[src/rtl/inst_fetch_ctrl.sv]
// Program counter and fetch control: selectable entry points, relative/absolute
// branches, a register-based return stack, stall, and a halt/done handshake.
module inst_fetch_ctrl #(
  parameter int PC_W        = 10,
  parameter int OFF_W       = 8,
  parameter int STACK_DEPTH = 4,
  parameter int NUM_PROGS   = 3,
  parameter logic [NUM_PROGS*PC_W-1:0] PROG_BASE = {10'd256, 10'd128, 10'd0},
  localparam int SEL_W = (NUM_PROGS > 1) ? $clog2(NUM_PROGS) : 1,
  localparam int DEP_W = $clog2(STACK_DEPTH + 1)
) (
  input  logic             Clk,
  input  logic             Reset,
  input  logic             Start,
  input  logic [SEL_W-1:0] ProgSel,
  input  logic             Stall,
  input  logic             Halt,
  input  logic             BranchAbs,
  input  logic             BranchRelEn,
  input  logic             ALU_flag,
  input  logic             Call,
  input  logic             Ret,
  input  logic [PC_W-1:0]  Target,
  input  logic [OFF_W-1:0] Offset,
  output logic [PC_W-1:0]  ProgCtr,
  output logic             Running,
  output logic             Done,
  output logic             StackErr,
  output logic [DEP_W-1:0] Depth
);

  localparam int IDX_W = (STACK_DEPTH > 1) ? $clog2(STACK_DEPTH) : 1;

  typedef enum logic [2:0] {
    S_IDLE = 3'd0,
    S_LOAD = 3'd1,
    S_RUN  = 3'd2,
    S_DONE = 3'd3,
    S_ERR  = 3'd4
  } state_t;

  state_t            state_q, state_d;
  logic [PC_W-1:0]   pc_q, pc_d;
  logic [DEP_W-1:0]  depth_q, depth_d;
  logic [PC_W-1:0]   stack_q [STACK_DEPTH];
  logic              push_en;
  logic [IDX_W-1:0]  push_idx, pop_idx;
  logic [PC_W-1:0]   ret_addr, off_ext, base_addr;

  // Out-of-range selectors fall back to program 0.
  always_comb begin
    base_addr = PROG_BASE[0 +: PC_W];
    for (int i = 1; i < NUM_PROGS; i++) begin
      if (ProgSel == SEL_W'(i)) base_addr = PROG_BASE[i*PC_W +: PC_W];
    end
  end

  assign off_ext  = PC_W'($signed(Offset));
  assign ret_addr = pc_q + PC_W'(1);
  assign push_idx = IDX_W'(depth_q);
  assign pop_idx  = IDX_W'(depth_q - DEP_W'(1));

  always_comb begin
    state_d = state_q;
    pc_d    = pc_q;
    depth_d = depth_q;
    push_en = 1'b0;
    // Start restarts from any state and loads the base on the same edge.
    if (Start) begin
      state_d = S_LOAD;
      pc_d    = base_addr;
      depth_d = '0;
    end else begin
      unique case (state_q)
        S_LOAD: state_d = S_RUN;
        S_RUN: begin
          if (Stall) begin
            state_d = S_RUN;
          end else if (Halt) begin
            state_d = S_DONE;
          end else if (Ret) begin
            if (depth_q == '0) begin
              state_d = S_ERR;
            end else begin
              pc_d    = stack_q[pop_idx];
              depth_d = depth_q - DEP_W'(1);
            end
          end else if (Call) begin
            if (depth_q == DEP_W'(STACK_DEPTH)) begin
              state_d = S_ERR;
            end else begin
              push_en = 1'b1;
              pc_d    = Target;
              depth_d = depth_q + DEP_W'(1);
            end
          end else if (BranchAbs) begin
            pc_d = Target;
          end else if (BranchRelEn && ALU_flag) begin
            pc_d = pc_q + off_ext;
          end else begin
            pc_d = pc_q + PC_W'(1);
          end
        end
        default: state_d = state_q;
      endcase
    end
  end

  always_ff @(posedge Clk or negedge Reset) begin
    if (!Reset) begin
      state_q <= S_IDLE;
      pc_q    <= '0;
      depth_q <= '0;
    end else begin
      state_q <= state_d;
      pc_q    <= pc_d;
      depth_q <= depth_d;
    end
  end

  // Entries survive pops and reloads; only the occupancy count is reset.
  always_ff @(posedge Clk or negedge Reset) begin
    if (!Reset) begin
      for (int i = 0; i < STACK_DEPTH; i++) stack_q[i] <= '0;
    end else if (push_en) begin
      stack_q[push_idx] <= ret_addr;
    end
  end

  assign ProgCtr  = pc_q;
  assign Depth    = depth_q;
  assign Running  = (state_q == S_RUN);
  assign Done     = (state_q == S_DONE);
  assign StackErr = (state_q == S_ERR);

endmodule

[config.mk]
export PLATFORM = ihp-sg13g2
export DESIGN_NAME = inst_fetch_ctrl
export DESIGN_NICKNAME = d
export VERILOG_FILES = /design/src/rtl/inst_fetch_ctrl.sv
export SDC_FILE = /design/constraint.sdc
export NUM_CORES = 1
export LEC_CHECK = 0
export CAP_MARGIN = 10
export CELL_PAD_IN_SITES_DETAIL_PLACEMENT = 0
export CELL_PAD_IN_SITES_GLOBAL_PLACEMENT = 1
export CORE_ASPECT_RATIO = 1.75
export CORE_MARGIN = 22
export CORE_UTILIZATION = 30
export CTS_BUF_LIST = sg13g2_buf_2 sg13g2_buf_4 sg13g2_buf_8
export DETAILED_ROUTE_END_ITERATION = 16
export DONT_BUFFER_PORTS = 1
export PLACE_DENSITY_LB_ADDON = 0.08
export SETUP_SLACK_MARGIN = 0.02
export SKIP_LAST_GASP = 1
export SLEW_MARGIN = 20
export SYNTH_ARGS = -nofsm -noshare
export SYNTH_HDL_FRONTEND = slang
export SYNTH_SLANG_ARGS = --single-unit
[constraint.sdc]
create_clock -name Clk -period 3.6 [get_ports Clk]
set_input_delay 0.54 -clock Clk [delete_from_list [all_inputs] [get_ports Clk]]
set_output_delay 0.54 -clock Clk [all_outputs]
set_load 0.005 [all_outputs]
==> results of run 1 <==
## logic make-up (layout without fill, tap and decap cells)
logic type / after synthesis / count (layout) / synth area share
AOI/OAI and AO/OA: 103 / 103 / 0.1565
xor gates and xnor gates: 21 / 21 / 0.04755
buffers and inverters: 42 / 45 / 0.07586
DFF: 56 / 56 / 0.4280
muxes: 17 / 17 / 0.07954
and+or+nand+nor: 161 / 161 / 0.2126
## metal layers
layer / vias up / track usage
Metal5: - / 0
Metal4: 0 / 0
Metal3: 19 / 0.08182
Metal2: 1340 / 0.1531
Metal1: 1455 / -
## registers in the layout, summed over array words and instances (netlist names)
signal,count
Depth,3
ProgCtr,10
stack_q,40
state_q,3
## path summary, 6_finish.rpt
| path | to | cells after the start |
|---|---|---|
| setup / recovery | stack_q[38]$_DFFE_PN0P_ | 7 |
| hold / removal | stack_q[29]$_DFFE_PN0P_ | 2 |
| setup reg to reg | ProgCtr[7]$_DFFE_PN0P_ | 8 |
| hold reg to reg | stack_q[29]$_DFFE_PN0P_ | 2 |
| max in group asynchronous | stack_q[20]$_DFFE_PN0P_ | 0 |
| min in group asynchronous | stack_q[17]$_DFFE_PN0P_ | 0 |
## placed cells by master, fill, tap and decap left out, drive strengths merged, types with 4 or more instances in the layout
cell / Yosys / final
nor2: 60 / 60
nor3: 13 / 13
mux4: 10 / 10
nand2b: 6 / 6
xor2: 5 / 5
nand3b: 4 / 4
dfrbpq: 56 / 56
nand2: 36 / 36
o21ai: 34 / 34
nor2b: 7 / 7
or2: 4 / 4
nand3: 17 / 17
a22oi: 7 / 7
a21o: 5 / 5
a221oi: 6 / 6
xnor2: 16 / 16
a21oi: 51 / 51
buf: 28 / 32
mux2: 7 / 7
inv: 13 / 13
## cell type report
cell class / instances / area (um2)
clock buffer: 9 / 212.3
multi-input combinational: 302 / 3181
inverter: 13 / 70.76
fill: 1412 / 14490
timing repair buffer: 23 / 166.9
sequential: 56 / 2743
## critical path, stage by stage
cell and delay (ns):
sg13g2_nor4_2 0.25, sg13g2_nand3_1 0.23, sg13g2_nor3_1 0.34, sg13g2_buf_1 0.23
sg13g2_buf_1 0.19, sg13g2_nor2_1 0.06, sg13g2_a21oi_1 0.07
## where the power goes
part	switching, mW	total, mW	internal, mW
Sequential	0.0253	0.928	0.902
Combinational	0.0791	0.171	0.0922
Clock	0.157	0.342	0.184
Total	0.261	1.44	1.18
## metrics by stage
| step | area (um2) | hold slack (ns) | total power [mW] | setup WS, ns |
|---|---|---|---|---|
| after floorplan | 6410 | 0.2622 | 1.076 | 2.044 |
| after global placement | 6162 | 0.2788 | 1.109 | 1.599 |
| after detailed placement | 6162 | 0.2761 | 1.109 | 1.517 |
| after CTS | 6374 | 0.2853 | 1.453 | 1.720 |
| after global routing | 6374 | 0.3031 | 1.490 | 1.516 |
| final | 6374 | 0.2842 | 1.441 | 1.741 |
==> flow_summary.html, run 1 <==
<table>
<tr><th>Metric</th><th>Value</th></tr>
<tr><th colspan="2">Die</th></tr>
<tr><td>Number of placement rows</td><td>50</td></tr>
<tr><td>Die X</td><td>154.5 um</td></tr>
<tr><td>Vertical die dimension</td><td>237.4 um</td></tr>
<tr><td>Initial core utilization</td><td>0.3072</td></tr>
<tr><td>Die area</td><td>roughly 37,000 um2</td></tr>
<tr><td>Tap Cells</td><td>0</td></tr>
<tr><td>Count of pins on the block boundary</td><td>46</td></tr>
<tr><td>Total core area</td><td>20,870 um2</td></tr>
<tr><th colspan="2">Synth</th></tr>
<tr><td>Post-synthesis instance area</td><td>between 6000 and 7000 um2</td></tr>
<tr><td>Cell type with the highest aggregate area in the netlist</td><td>sg13g2_dfrbpq_1</td></tr>
<tr><td>Most common library cells after synthesis</td><td>60 x sg13g2_nor2_1, 56 x sg13g2_dfrbpq_1, 50 x sg13g2_a21oi_1</td></tr>
<tr><td>Sequential share of the synthesized area</td><td>0.4280</td></tr>
<tr><td>Cell with the most instances after synthesis</td><td>sg13g2_nor2_1</td></tr>
<tr><td>Synthesized instance count</td><td>400</td></tr>
<tr><td>Most used DFF post-synth</td><td>sg13g2_dfrbpq_1</td></tr>
<tr><td>Count of different cell masters after synthesis</td><td>37</td></tr>
<tr><td>Synthesized area per cell</td><td>16.03 um2</td></tr>
<tr><td>Top cells by area in the synthesized netlist</td><td>sg13g2_dfrbpq_1 43%, sg13g2_a21oi_1 7.1%, sg13g2_nor2_1 6.8%, sg13g2_mux4_1 5.9%, sg13g2_o21ai_1 4.8%</td></tr>
<tr><td>Count of yosys warnings during synthesis</td><td>1</td></tr>
<tr><td>Count of state elements after synthesis</td><td>56</td></tr>
<tr><td>Net count after synthesis</td><td>430</td></tr>
<tr><td>Share of the synthesized area in the top cell type</td><td>0.4280</td></tr>
<tr><th colspan="2">Global routing</th></tr>
<tr><td>Global route overflow</td><td>0</td></tr>
<tr><td>Pin count of the biggest net entering global routing</td><td>57</td></tr>
<tr><td>Vias in the first global route</td><td>2,867</td></tr>
<tr><td>Number of antenna violations at the first check in global routing</td><td>0</td></tr>
<tr><td>GRT Overall Usage</td><td>0.05647</td></tr>
<tr><td>Wire length of the first global-routing pass</td><td>21.93 mm</td></tr>
<tr><th colspan="2">STA</th></tr>
<tr><td>Headroom to the max-slew limit</td><td>0.8304</td></tr>
<tr><td>Part of the cycle the worst path needs</td><td>0.5163</td></tr>
<tr><td>Unrepaired setup endpoints after global routing</td><td>false</td></tr>
<tr><td>Final Hold Fails</td><td>0</td></tr>
<tr><td>Final number of max-transition violations</td><td>0</td></tr>
<tr><td>Maximum clock frequency</td><td>538.1 MHz</td></tr>
<tr><td>Final period demand of the worst path</td><td>1.859 ns</td></tr>
<tr><td>Final setup viols</td><td>0</td></tr>
<tr><td>Clk_skew</td><td>between 0.005 and 0.006 ns</td></tr>
<tr><td>Aggregate negative setup slack</td><td>0 ns</td></tr>
<tr><td>Pins over their fanout limit</td><td>0</td></tr>
<tr><td>Slew of the pin with the lowest slew margin</td><td>0.4253 ns</td></tr>
<tr><th colspan="2">Worst setup path</th></tr>
<tr><td>Internal reg-to-reg setup slack</td><td>1.78 ns</td></tr>
<tr><td>CP endpoint kind</td><td>flop</td></tr>
<tr><td>Required @ worst endpoint</td><td>3.65 ns</td></tr>
<tr><td>Startpoint of the worst-slack reg-to-reg timing path</td><td>ProgCtr[1]$_DFFE_PN0P_</td></tr>
<tr><td>Arrival time worst endpoint</td><td>1.91 ns</td></tr>
<tr><td>Kind of critical path</td><td>in -&gt; reg</td></tr>
<tr><td>Source of the critical timing path</td><td>Stall</td></tr>
<tr><td>Maximum net fanout on the critical path</td><td>8</td></tr>
<tr><td>Critical Path Source Type</td><td>input port</td></tr>
<tr><th colspan="2">Clocking</th></tr>
<tr><td>Number of buffers inserted for hold repair after clock tree synthesis</td><td>0</td></tr>
<tr><td>H-tree depth</td><td>3</td></tr>
<tr><td>CTS root buffer</td><td>sg13g2_buf_8</td></tr>
<tr><td>Post-CTS setup buffers</td><td>0</td></tr>
<tr><td>TritonCTS clock tree</td><td>done</td></tr>
<tr><td>Clock transition time at the flip-flop clock pins of the worst setup and hold paths</td><td>~0.030 ns</td></tr>
<tr><td>Clk Latency, worst-skew pair</td><td>approximately 0.18 ns</td></tr>
<tr><td>TritonCTS buffer count</td><td>9</td></tr>
<tr><td>Number of instances resized during post-cts repair</td><td>0</td></tr>
<tr><td>Number of buffers on the longest clock path</td><td>2</td></tr>
<tr><td>Sink count of the clock tree</td><td>56</td></tr>
<tr><th colspan="2">Min path</th></tr>
<tr><td>Source of the worst hold timing path</td><td>stack_q[29]$_DFFE_PN0P_</td></tr>
<tr><td>Hold Crit Class</td><td>reg -&gt; reg</td></tr>
<tr><th colspan="2">Route</th></tr>
<tr><td>Metal4 Wirelength</td><td>125 um</td></tr>
<tr><td>Number of antenna-violating nets in the routed design</td><td>0</td></tr>
<tr><td>Routed Metal3 length</td><td>6.095 mm</td></tr>
<tr><td>Number of detailed-routing iterations run before antenna repair</td><td>4</td></tr>
<tr><td>Drt total wl</td><td>between 10 and 15 mm</td></tr>
<tr><td>Topmost layer with routed signal wires</td><td>Metal4</td></tr>
<tr><td>Via count</td><td>~2,800</td></tr>
<tr><td>Number of remaining DRC errors</td><td>0</td></tr>
<tr><td>Wire length per cell after detailed routing</td><td>36.67 um</td></tr>
<tr><td>Iter 0 DRT Violations</td><td>150</td></tr>
<tr><td>Avg Vias per Cell</td><td>6.983</td></tr>
<tr><td>Total routed wire length on the Metal2 layer</td><td>8.558 mm</td></tr>
<tr><th colspan="2">Pwr</th></tr>
<tr><td>IR Drop Worst-Case VDD</td><td>approximately 0.0033 V</td></tr>
<tr><td>Static Leak</td><td>922.5 nW</td></tr>
<tr><td>Pwr per Cell Area</td><td>226.1 nW/um2</td></tr>
<tr><th colspan="2">Layout</th></tr>
<tr><td>Final core occ</td><td>0.3055</td></tr>
<tr><td>Share of layout cells above drive strength 1</td><td>0.03970</td></tr>
<tr><td>Final non-filler cell total</td><td>403</td></tr>
<tr><td>Net count, final</td><td>435</td></tr>
<tr><td># diodes</td><td>0</td></tr>
<tr><td>Synth-to-Final Area Change</td><td>-0.5660%</td></tr>
<tr><th colspan="2">Place</th></tr>
<tr><td>Count of buffers inserted at the top-level ports</td><td>0</td></tr>
<tr><td>Final Wtd Congestion</td><td>0.4824</td></tr>
<tr><td>Number of cells after detailed placement</td><td>between 300 and 400</td></tr>
<tr><td>Placed wire-length estimate after detailed placement</td><td>11.49 mm</td></tr>
<tr><th colspan="2">Outcome</th></tr>
<tr><td>Run status</td><td>complete, no violations</td></tr>
<tr><th colspan="2">Flow run</th></tr>
<tr><td>Max-capacitance violation count</td><td>0</td></tr>
</table>
No activity file was read; power rests on OpenSTA's default activity.
==> run 2: changes to the inputs <==
==> constraint.sdc (replaced) <==
create_clock -name Clk -period 1.8 [get_ports Clk]
set_input_delay 0.27 -clock Clk [delete_from_list [all_inputs] [get_ports Clk]]
set_output_delay 0.27 -clock Clk [all_outputs]
set_load 0.005 [all_outputs]
==> run 2 against run 1 <==
Cell area increased by 2.2%; total power increased by 100%; largest cell class unchanged; critical path type is now reg -> reg; wire length decreased by 1.8%.
==> flow_summary.html, run 2 (synthesized netlist as in run 1, its figures left out) <==
<table>
<tr><th>Metric</th><th>Value</th></tr>
<tr><th colspan="2">Worst setup path</th></tr>
<tr><td>Startpoint of the worst-slack reg-to-reg timing path</td><td>state_q[2]$_DFFE_PN0P_</td></tr>
<tr><td>Critical Path Source Type</td><td>flop</td></tr>
<tr><td>R2R cell count</td><td>7</td></tr>
<tr><td>Source of the critical timing path</td><td>state_q[2]$_DFFE_PN0P_</td></tr>
<tr><td>Required @ worst endpoint</td><td>around 1.9 ns</td></tr>
<tr><td>CP endpoint kind</td><td>flop</td></tr>
<tr><td>Kind of critical path</td><td>reg -&gt; reg</td></tr>
<tr><td>Arrival time worst endpoint</td><td>1.65 ns</td></tr>
<tr><td>Maximum net fanout on the critical path</td><td>6</td></tr>
<tr><th colspan="2">Clocking</th></tr>
<tr><td>Sink count of the clock tree</td><td>56</td></tr>
<tr><td>Clock transition time at the flip-flop clock pins of the worst setup and hold paths</td><td>0.03 ns</td></tr>
<tr><td>Clk Latency, worst-skew pair</td><td>0.18 ns</td></tr>
<tr><td>TritonCTS buffer count</td><td>9</td></tr>
<tr><td>CTS root buffer</td><td>sg13g2_buf_8</td></tr>
<tr><td>Number of buffers inserted for hold repair after clock tree synthesis</td><td>0</td></tr>
<tr><td>H-tree depth</td><td>3</td></tr>
<tr><td>TritonCTS clock tree</td><td>done</td></tr>
<tr><td>Number of buffers on the longest clock path</td><td>2</td></tr>
<tr><th colspan="2">Die</th></tr>
<tr><td>Number of placement rows</td><td>50</td></tr>
<tr><td>Die area</td><td>36,670 um2</td></tr>
<tr><td>Count of pins on the block boundary</td><td>46</td></tr>
<tr><td>Initial core utilization</td><td>0.3072</td></tr>
<tr><td>Die X</td><td>154.5 um</td></tr>
<tr><td>Total core area</td><td>roughly 21,000 um2</td></tr>
<tr><td>Vertical die dimension</td><td>237.4 um</td></tr>
<tr><td>Tap Cells</td><td>0</td></tr>
<tr><th colspan="2">Layout</th></tr>
<tr><td>Synth-to-Final Area Change</td><td>1.670%</td></tr>
<tr><td>Commonest cells after routing, fill and taps aside</td><td>60 x sg13g2_nor2_1, 56 x sg13g2_dfrbpq_1, 50 x sg13g2_a21oi_1, 38 x sg13g2_buf_1</td></tr>
<tr><td>Fill cell instance count of the final layout</td><td>1,426</td></tr>
<tr><td>Share of layout cells above drive strength 1</td><td>0.04751</td></tr>
<tr><td>Final non-filler cell total</td><td>421</td></tr>
<tr><td>Register ranked first by flip-flop count</td><td>stack_q</td></tr>
<tr><td># diodes</td><td>0</td></tr>
<tr><td>Largest register FFs</td><td>40</td></tr>
<tr><td>Net count, final</td><td>453</td></tr>
<tr><td>Most common cell after layout, fill and taps aside</td><td>sg13g2_nor2_1</td></tr>
<tr><th colspan="2">STA</th></tr>
<tr><td>Unrepaired setup endpoints after global routing</td><td>true</td></tr>
<tr><td>Pins over their fanout limit</td><td>0</td></tr>
<tr><td>Final number of max-transition violations</td><td>0</td></tr>
<tr><td>Slew of the pin with the lowest slew margin</td><td>about 0.48 ns</td></tr>
<tr><td>Final setup viols</td><td>0</td></tr>
<tr><td>Maximum clock frequency</td><td>625.1 MHz</td></tr>
<tr><td>Part of the cycle the worst path needs</td><td>0.8888</td></tr>
<tr><td>Final Hold Fails</td><td>0</td></tr>
<tr><td>Final period demand of the worst path</td><td>1.600 ns</td></tr>
<tr><td>Headroom to the max-slew limit</td><td>0.8105</td></tr>
<tr><td>Aggregate negative setup slack</td><td>0 ns</td></tr>
<tr><td>Clk_skew</td><td>0.005937 ns</td></tr>
<tr><th colspan="2">Min path</th></tr>
<tr><td>Source of the worst hold timing path</td><td>Start</td></tr>
<tr><td>Hold Crit Class</td><td>in -&gt; reg</td></tr>
<tr><td>Cell count of the worst hold path</td><td>1</td></tr>
<tr><th colspan="2">Outcome</th></tr>
<tr><td>Run status</td><td>complete, no violations</td></tr>
<tr><th colspan="2">Pwr</th></tr>
<tr><td>IR Drop Worst-Case VDD</td><td>0.004464 V</td></tr>
<tr><td>Pwr per Cell Area</td><td>about 440 nW/um2</td></tr>
<tr><td>Static Leak</td><td>910.6 nW</td></tr>
<tr><th colspan="2">Route</th></tr>
<tr><td>Drt total wl</td><td>roughly 15 mm</td></tr>
<tr><td>Number of detailed-routing iterations run before antenna repair</td><td>7</td></tr>
<tr><td>Number of antenna-violating nets in the routed design</td><td>0</td></tr>
<tr><td>Wire length per cell after detailed routing</td><td>~34 um</td></tr>
<tr><td>Via count</td><td>2,865</td></tr>
<tr><td>Avg Vias per Cell</td><td>between 6 and 7</td></tr>
<tr><td>Number of remaining DRC errors</td><td>0</td></tr>
<tr><td>Iter 0 DRT Violations</td><td>142</td></tr>
<tr><th colspan="2">Global routing</th></tr>
<tr><td>Global route overflow</td><td>0</td></tr>
<tr><td>Pin count of the biggest net entering global routing</td><td>between 50 and 60</td></tr>
<tr><td>Vias in the first global route</td><td>2,915</td></tr>
<tr><td>GRT Overall Usage</td><td>0.05540</td></tr>
<tr><td>Number of antenna violations at the first check in global routing</td><td>0</td></tr>
<tr><td>Wire length of the first global-routing pass</td><td>21.66 mm</td></tr>
<tr><th colspan="2">Place</th></tr>
<tr><td>Placed wire-length estimate after detailed placement</td><td>11.46 mm</td></tr>
<tr><td>Count of buffers inserted at the top-level ports</td><td>0</td></tr>
<tr><td>Number of cells after detailed placement</td><td>412</td></tr>
<tr><td>Final Wtd Congestion</td><td>slightly below 0.5</td></tr>
<tr><th colspan="2">Flow run</th></tr>
<tr><td>Max-capacitance violation count</td><td>0</td></tr>
</table>
## run 2: cell types whose count changed in the layout (fill, tap and decap cells not counted), sizes merged
cell / delta
buf: +18
## run 2: worst paths after layout
check	endpoint	slack, ns
max	stack_q[3]$_DFFE_PN0P_	0.20
min	ProgCtr[0]$_DFFE_PN0P_	0.15
max reg2reg	stack_q[3]$_DFFE_PN0P_	0.20
min reg2reg	stack_q[21]$_DFFE_PN0P_	0.28
max in group asynchronous	stack_q[11]$_DFFE_PN0P_	1.56
min in group asynchronous	stack_q[19]$_DFFE_PN0P_	0.19
## run 2: layout make-up
type | instances | area, um2 | share of cell area
Clock buffer | 9 | 212.3 | 0.03257
Inverter | 13 | 70.76 | 0.01086
Multi-Input combinational cell | 302 | 3188 | 0.4891
Sequential cell | 56 | 2743 | 0.4209
Timing Repair Buffer | 41 | 303.0 | 0.04649
## run 2: critical path, stage by stage (launching register included)
cell and delay [ns]:
sg13g2_dfrbpq_1 0.19, sg13g2_nand2b_2 0.13, sg13g2_nor4_2 0.23, sg13g2_nand3_1 0.27, sg13g2_nor2_1 0.35, sg13g2_buf_2 0.20, sg13g2_nor2_1 0.04, sg13g2_a21oi_1 0.06
## run 2: per-stage QoR
step	area [um2]	power, mW	hold WS (ns)	worst slack, ns	utilization
after CTS	6510	2.905	0.1596	0.1134	0.3120
after floorplan	6410	2.153	0.2622	0.4678	-
after detailed placement	6298	2.219	0.2773	0.1375	0.3018
after global placement	6298	2.219	0.2727	0.1733	0.3018
after global routing	6517	2.984	0.1708	0.01501	0.3123
final	6517	2.876	0.1501	0.2002	0.3123
## run 2: timing repair
item                       4_1_cts  5_1_grt
setup buffers                    0        0
gates resized for setup          0        1
setup endpoints to repair        0        4
## run 2: per-layer routing
| layer | share of wire | up-vias | routed length, um | track usage |
|---|---|---|---|---|
| Metal3 | 0.42 | 33 | 6093 | 0.08029 |
| Metal1 | - | 1492 | - | - |
| Metal5 | 0 | - | 0 | 0 |
| Metal4 | 0.0094 | 0 | 137 | 0 |
| Metal2 | 0.57 | 1340 | 8280 | 0.1502 |
## run 2: report_power, final
group	switching [mW]	total [mW]	internal (mW)
combinational	0.157	0.346	0.189
clock	0.307	0.677	0.369
sequential	0.0479	1.85	1.80
total	0.512	2.88	2.36
==> run 3: changes to the inputs <==
--- a/config.mk
+++ b/config.mk
@@ -8,8 +8,6 @@
 export CAP_MARGIN = 10
 export CELL_PAD_IN_SITES_DETAIL_PLACEMENT = 0
 export CELL_PAD_IN_SITES_GLOBAL_PLACEMENT = 1
-export CORE_ASPECT_RATIO = 1.75
-export CORE_MARGIN = 22
 export CORE_UTILIZATION = 30
 export CTS_BUF_LIST = sg13g2_buf_2 sg13g2_buf_4 sg13g2_buf_8
 export DETAILED_ROUTE_END_ITERATION = 16
==> constraint.sdc (replaced) <==
create_clock -name Clk -period 2.1 [get_ports Clk]
set_input_delay 0.315 -clock Clk [delete_from_list [all_inputs] [get_ports Clk]]
set_output_delay 0.315 -clock Clk [all_outputs]
set_load 0.005 [all_outputs]
==> run 3 against run 2 <==
Global-route usage is 0.18 points higher; sequential cell count stayed put; clock power is 14% lower; sequential power is 15% lower; largest cell class unchanged.
==> flow_summary.html, run 3 (synthesized netlist as in run 1, its figures left out) <==
<table>
<tr><th>Metric</th><th>Value</th></tr>
<tr><th colspan="2">Outcome</th></tr>
<tr><td>Run status</td><td>complete, no violations</td></tr>
<tr><th colspan="2">Worst setup path</th></tr>
<tr><td>Maximum net fanout on the critical path</td><td>8</td></tr>
<tr><td>Critical Path Source Type</td><td>flop</td></tr>
<tr><td>Kind of critical path</td><td>reg -&gt; reg</td></tr>
<tr><td>Library cell contributing the largest single delay on the critical path</td><td>sg13g2_nor3_1</td></tr>
<tr><td>Required @ worst endpoint</td><td>~2.2 ns</td></tr>
<tr><td>CP endpoint kind</td><td>flop</td></tr>
<tr><td>Series of cell instances along the critical path</td><td>nand2b_2 &gt; nor4_2 &gt; nand3_1 &gt; nor3_1 &gt; buf_1 &gt; mux2_1</td></tr>
<tr><td>Source of the critical timing path</td><td>state_q[2]$_DFFE_PN0P_</td></tr>
<tr><td>Arrival time worst endpoint</td><td>1.69 ns</td></tr>
<tr><td>Delay of the slowest critical-path stage</td><td>0.32 ns</td></tr>
<tr><td>Startpoint of the worst-slack reg-to-reg timing path</td><td>state_q[2]$_DFFE_PN0P_</td></tr>
<tr><th colspan="2">Route</th></tr>
<tr><td>Iter 0 DRT Violations</td><td>161</td></tr>
<tr><td>Avg Vias per Cell</td><td>approximately 7.0</td></tr>
<tr><td>Number of remaining DRC errors</td><td>0</td></tr>
<tr><td>Number of detailed-routing iterations run before antenna repair</td><td>4</td></tr>
<tr><td>Number of antenna-violating nets in the routed design</td><td>0</td></tr>
<tr><td>Wire length per cell after detailed routing</td><td>33.46 um</td></tr>
<tr><td>Via count</td><td>2,842</td></tr>
<tr><td>Drt total wl</td><td>13.52 mm</td></tr>
<tr><th colspan="2">Layout</th></tr>
<tr><td>Register ranked first by flip-flop count</td><td>stack_q</td></tr>
<tr><td>Share of layout cells above drive strength 1</td><td>0.04208</td></tr>
<tr><td>Final design instance area without fill</td><td>6383 um2</td></tr>
<tr><td>Synth-to-Final Area Change</td><td>-0.4246%</td></tr>
<tr><td>Final core occ</td><td>0.3055</td></tr>
<tr><td># diodes</td><td>0</td></tr>
<tr><td>Commonest cells after routing, fill and taps aside</td><td>60 x sg13g2_nor2_1, 56 x sg13g2_dfrbpq_1, 50 x sg13g2_a21oi_1, 34 x sg13g2_nand2_1, 34 x sg13g2_o21ai_1</td></tr>
<tr><td>Most common cell after layout, fill and taps aside</td><td>sg13g2_nor2_1</td></tr>
<tr><td>Largest register FFs</td><td>40</td></tr>
<tr><td>Net count, final</td><td>436</td></tr>
<tr><td>Fill cell instance count of the final layout</td><td>1,421</td></tr>
<tr><th colspan="2">Place</th></tr>
<tr><td>Placed wire-length estimate after detailed placement</td><td>10.49 mm</td></tr>
<tr><td>Final Wtd Congestion</td><td>0.4750</td></tr>
<tr><td>Count of buffers inserted at the top-level ports</td><td>0</td></tr>
<tr><td>Worst Setup Slack post-DPL</td><td>0.4044 ns</td></tr>
<tr><td>Placed Instance Area</td><td>6171 um2</td></tr>
<tr><th colspan="2">STA</th></tr>
<tr><td>Maximum clock frequency</td><td>approximately 620 MHz</td></tr>
<tr><td>Pins over their fanout limit</td><td>0</td></tr>
<tr><td>Final number of max-transition violations</td><td>0</td></tr>
<tr><td>Final Hold Fails</td><td>0</td></tr>
<tr><td>Aggregate negative setup slack</td><td>0 ns</td></tr>
<tr><td>Part of the cycle the worst path needs</td><td>0.7733</td></tr>
<tr><td>Clk_skew</td><td>slightly above 0.002 ns</td></tr>
<tr><td>Final period demand of the worst path</td><td>1.624 ns</td></tr>
<tr><td>PnR worst setup slack</td><td>0.4760 ns</td></tr>
<tr><td>Final setup viols</td><td>0</td></tr>
<tr><td>Slew of the pin with the lowest slew margin</td><td>0.4408 ns</td></tr>
<tr><td>Unrepaired setup endpoints after global routing</td><td>false</td></tr>
<tr><td>Headroom to the max-slew limit</td><td>0.8242</td></tr>
<tr><th colspan="2">Clocking</th></tr>
<tr><td>Number of buffers on the longest clock path</td><td>2</td></tr>
<tr><td>Clk Latency, worst-skew pair</td><td>0.18 ns</td></tr>
<tr><td>H-tree depth</td><td>3</td></tr>
<tr><td>Post-CTS setup buffers</td><td>0</td></tr>
<tr><td>CTS root buffer</td><td>sg13g2_buf_8</td></tr>
<tr><td>TritonCTS clock tree</td><td>done</td></tr>
<tr><td>Clock transition time at the flip-flop clock pins of the worst setup and hold paths</td><td>0.03 ns</td></tr>
<tr><td>Sink count of the clock tree</td><td>56</td></tr>
<tr><td>Number of buffers inserted for hold repair after clock tree synthesis</td><td>0</td></tr>
<tr><td>TritonCTS buffer count</td><td>9</td></tr>
<tr><td>Number of instances resized during post-cts repair</td><td>0</td></tr>
<tr><th colspan="2">Pwr</th></tr>
<tr><td>Fraction of power consumed by combinational cells</td><td>0.118</td></tr>
<tr><td>Sequential fraction of design power</td><td>0.646</td></tr>
<tr><td>Clock Power Share</td><td>0.236</td></tr>
<tr><td>Static Leak</td><td>922.7 nW</td></tr>
<tr><td>Total net switching power</td><td>roughly 0.43 mW</td></tr>
<tr><td>IR Drop Worst-Case VDD</td><td>0.002104 V</td></tr>
<tr><td>Internal Dissipation</td><td>2.021 mW</td></tr>
<tr><td>Sw Ratio</td><td>0.1757</td></tr>
<tr><td>Pwr per Cell Area</td><td>384.3 nW/um2</td></tr>
<tr><th colspan="2">Die</th></tr>
<tr><td>Tap Cells</td><td>0</td></tr>
<tr><td>Initial core utilization</td><td>0.3068</td></tr>
<tr><td>Number of placement rows</td><td>38</td></tr>
<tr><td>Die area</td><td>32,820 um2</td></tr>
<tr><td>Count of pins on the block boundary</td><td>46</td></tr>
<tr><td>Total core area</td><td>about 21,000 um2</td></tr>
<tr><td>Vertical die dimension</td><td>181.2 um</td></tr>
<tr><td>Die X</td><td>181.2 um</td></tr>
<tr><th colspan="2">Global routing</th></tr>
<tr><td>GRT Overall Usage</td><td>0.05723</td></tr>
<tr><td>Global route overflow</td><td>0</td></tr>
<tr><td>Number of antenna violations at the first check in global routing</td><td>0</td></tr>
<tr><td>Wire length of the first global-routing pass</td><td>around 21 mm</td></tr>
<tr><td>Vias in the first global route</td><td>2,998</td></tr>
<tr><td>Pin count of the biggest net entering global routing</td><td>57</td></tr>
<tr><th colspan="2">Flow run</th></tr>
<tr><td>Max-capacitance violation count</td><td>0</td></tr>
<tr><th colspan="2">Min path</th></tr>
<tr><td>Source of the worst hold timing path</td><td>Start</td></tr>
<tr><td>Hold Crit Class</td><td>in -&gt; reg</td></tr>
</table>
run 3: cell types whose count changed in the layout (fill, tap and decap cells not counted), sizes merged:
cell  delta
buf     -17
run 3: layout make-up:
cell class / instances / area, um2 / share of cell area
Sequential cell: 56 / 2743 / 0.4298
Clock buffer: 9 / 212.3 / 0.03326
Timing Repair Buffer: 24 / 176.0 / 0.02757
Inverter: 13 / 70.76 / 0.01109
Multi-Input combinational cell: 302 / 3181 / 0.4983
run 3: path summary, 6_finish.rpt:
path                       slack [ns]  cells past startpoint                      end
min reg2reg                      0.29                      2  stack_q[28]$_DFFE_PN0P_
max in group asynchronous        1.82                      0   state_q[2]$_DFFE_PN0P_
min                              0.19                      1   state_q[2]$_DFFE_PN0P_
min in group asynchronous        0.24                      0  stack_q[32]$_DFFE_PN0P_
max reg2reg                      0.48                      6  stack_q[30]$_DFFE_PN0P_
max                              0.48                      6  stack_q[30]$_DFFE_PN0P_
run 3: power by group through the flow:
stage               clock network (mW)  registers [mW]  logic, mW
floorplan                            0            1.58      0.260
global placement                     0            1.60      0.294
detailed placement                   0            1.60      0.293
CTS                              0.599            1.59      0.294
global route                     0.641            1.59      0.321
finish                           0.579            1.58      0.290
run 3: per-stage QoR:
step                total power, mW  hold WS (ns)  instances
floorplan                     1.845        0.2622        400
global placement              1.895        0.2728        395
detailed placement            1.894        0.2769        395
CTS                           2.479        0.1792        404
global route                  2.553        0.1745        404
finish                        2.453        0.1893        404
run 3: metal layers:
layer	GRT usage	vias to the layer above	routed length, um
Metal5	0	-	14
Metal4	0.001908	2	172
Metal3	0.09204	31	6121
Metal2	0.1405	1350	7208
Metal1	-	1459	-
run 3: worst max-delay path, delay by kind of cell, from the launching register on:
family,cells,cell delay (ns)
simple gates,4,0.86
buf+inv,1,0.26
mux,1,0.20
flops,1,0.19
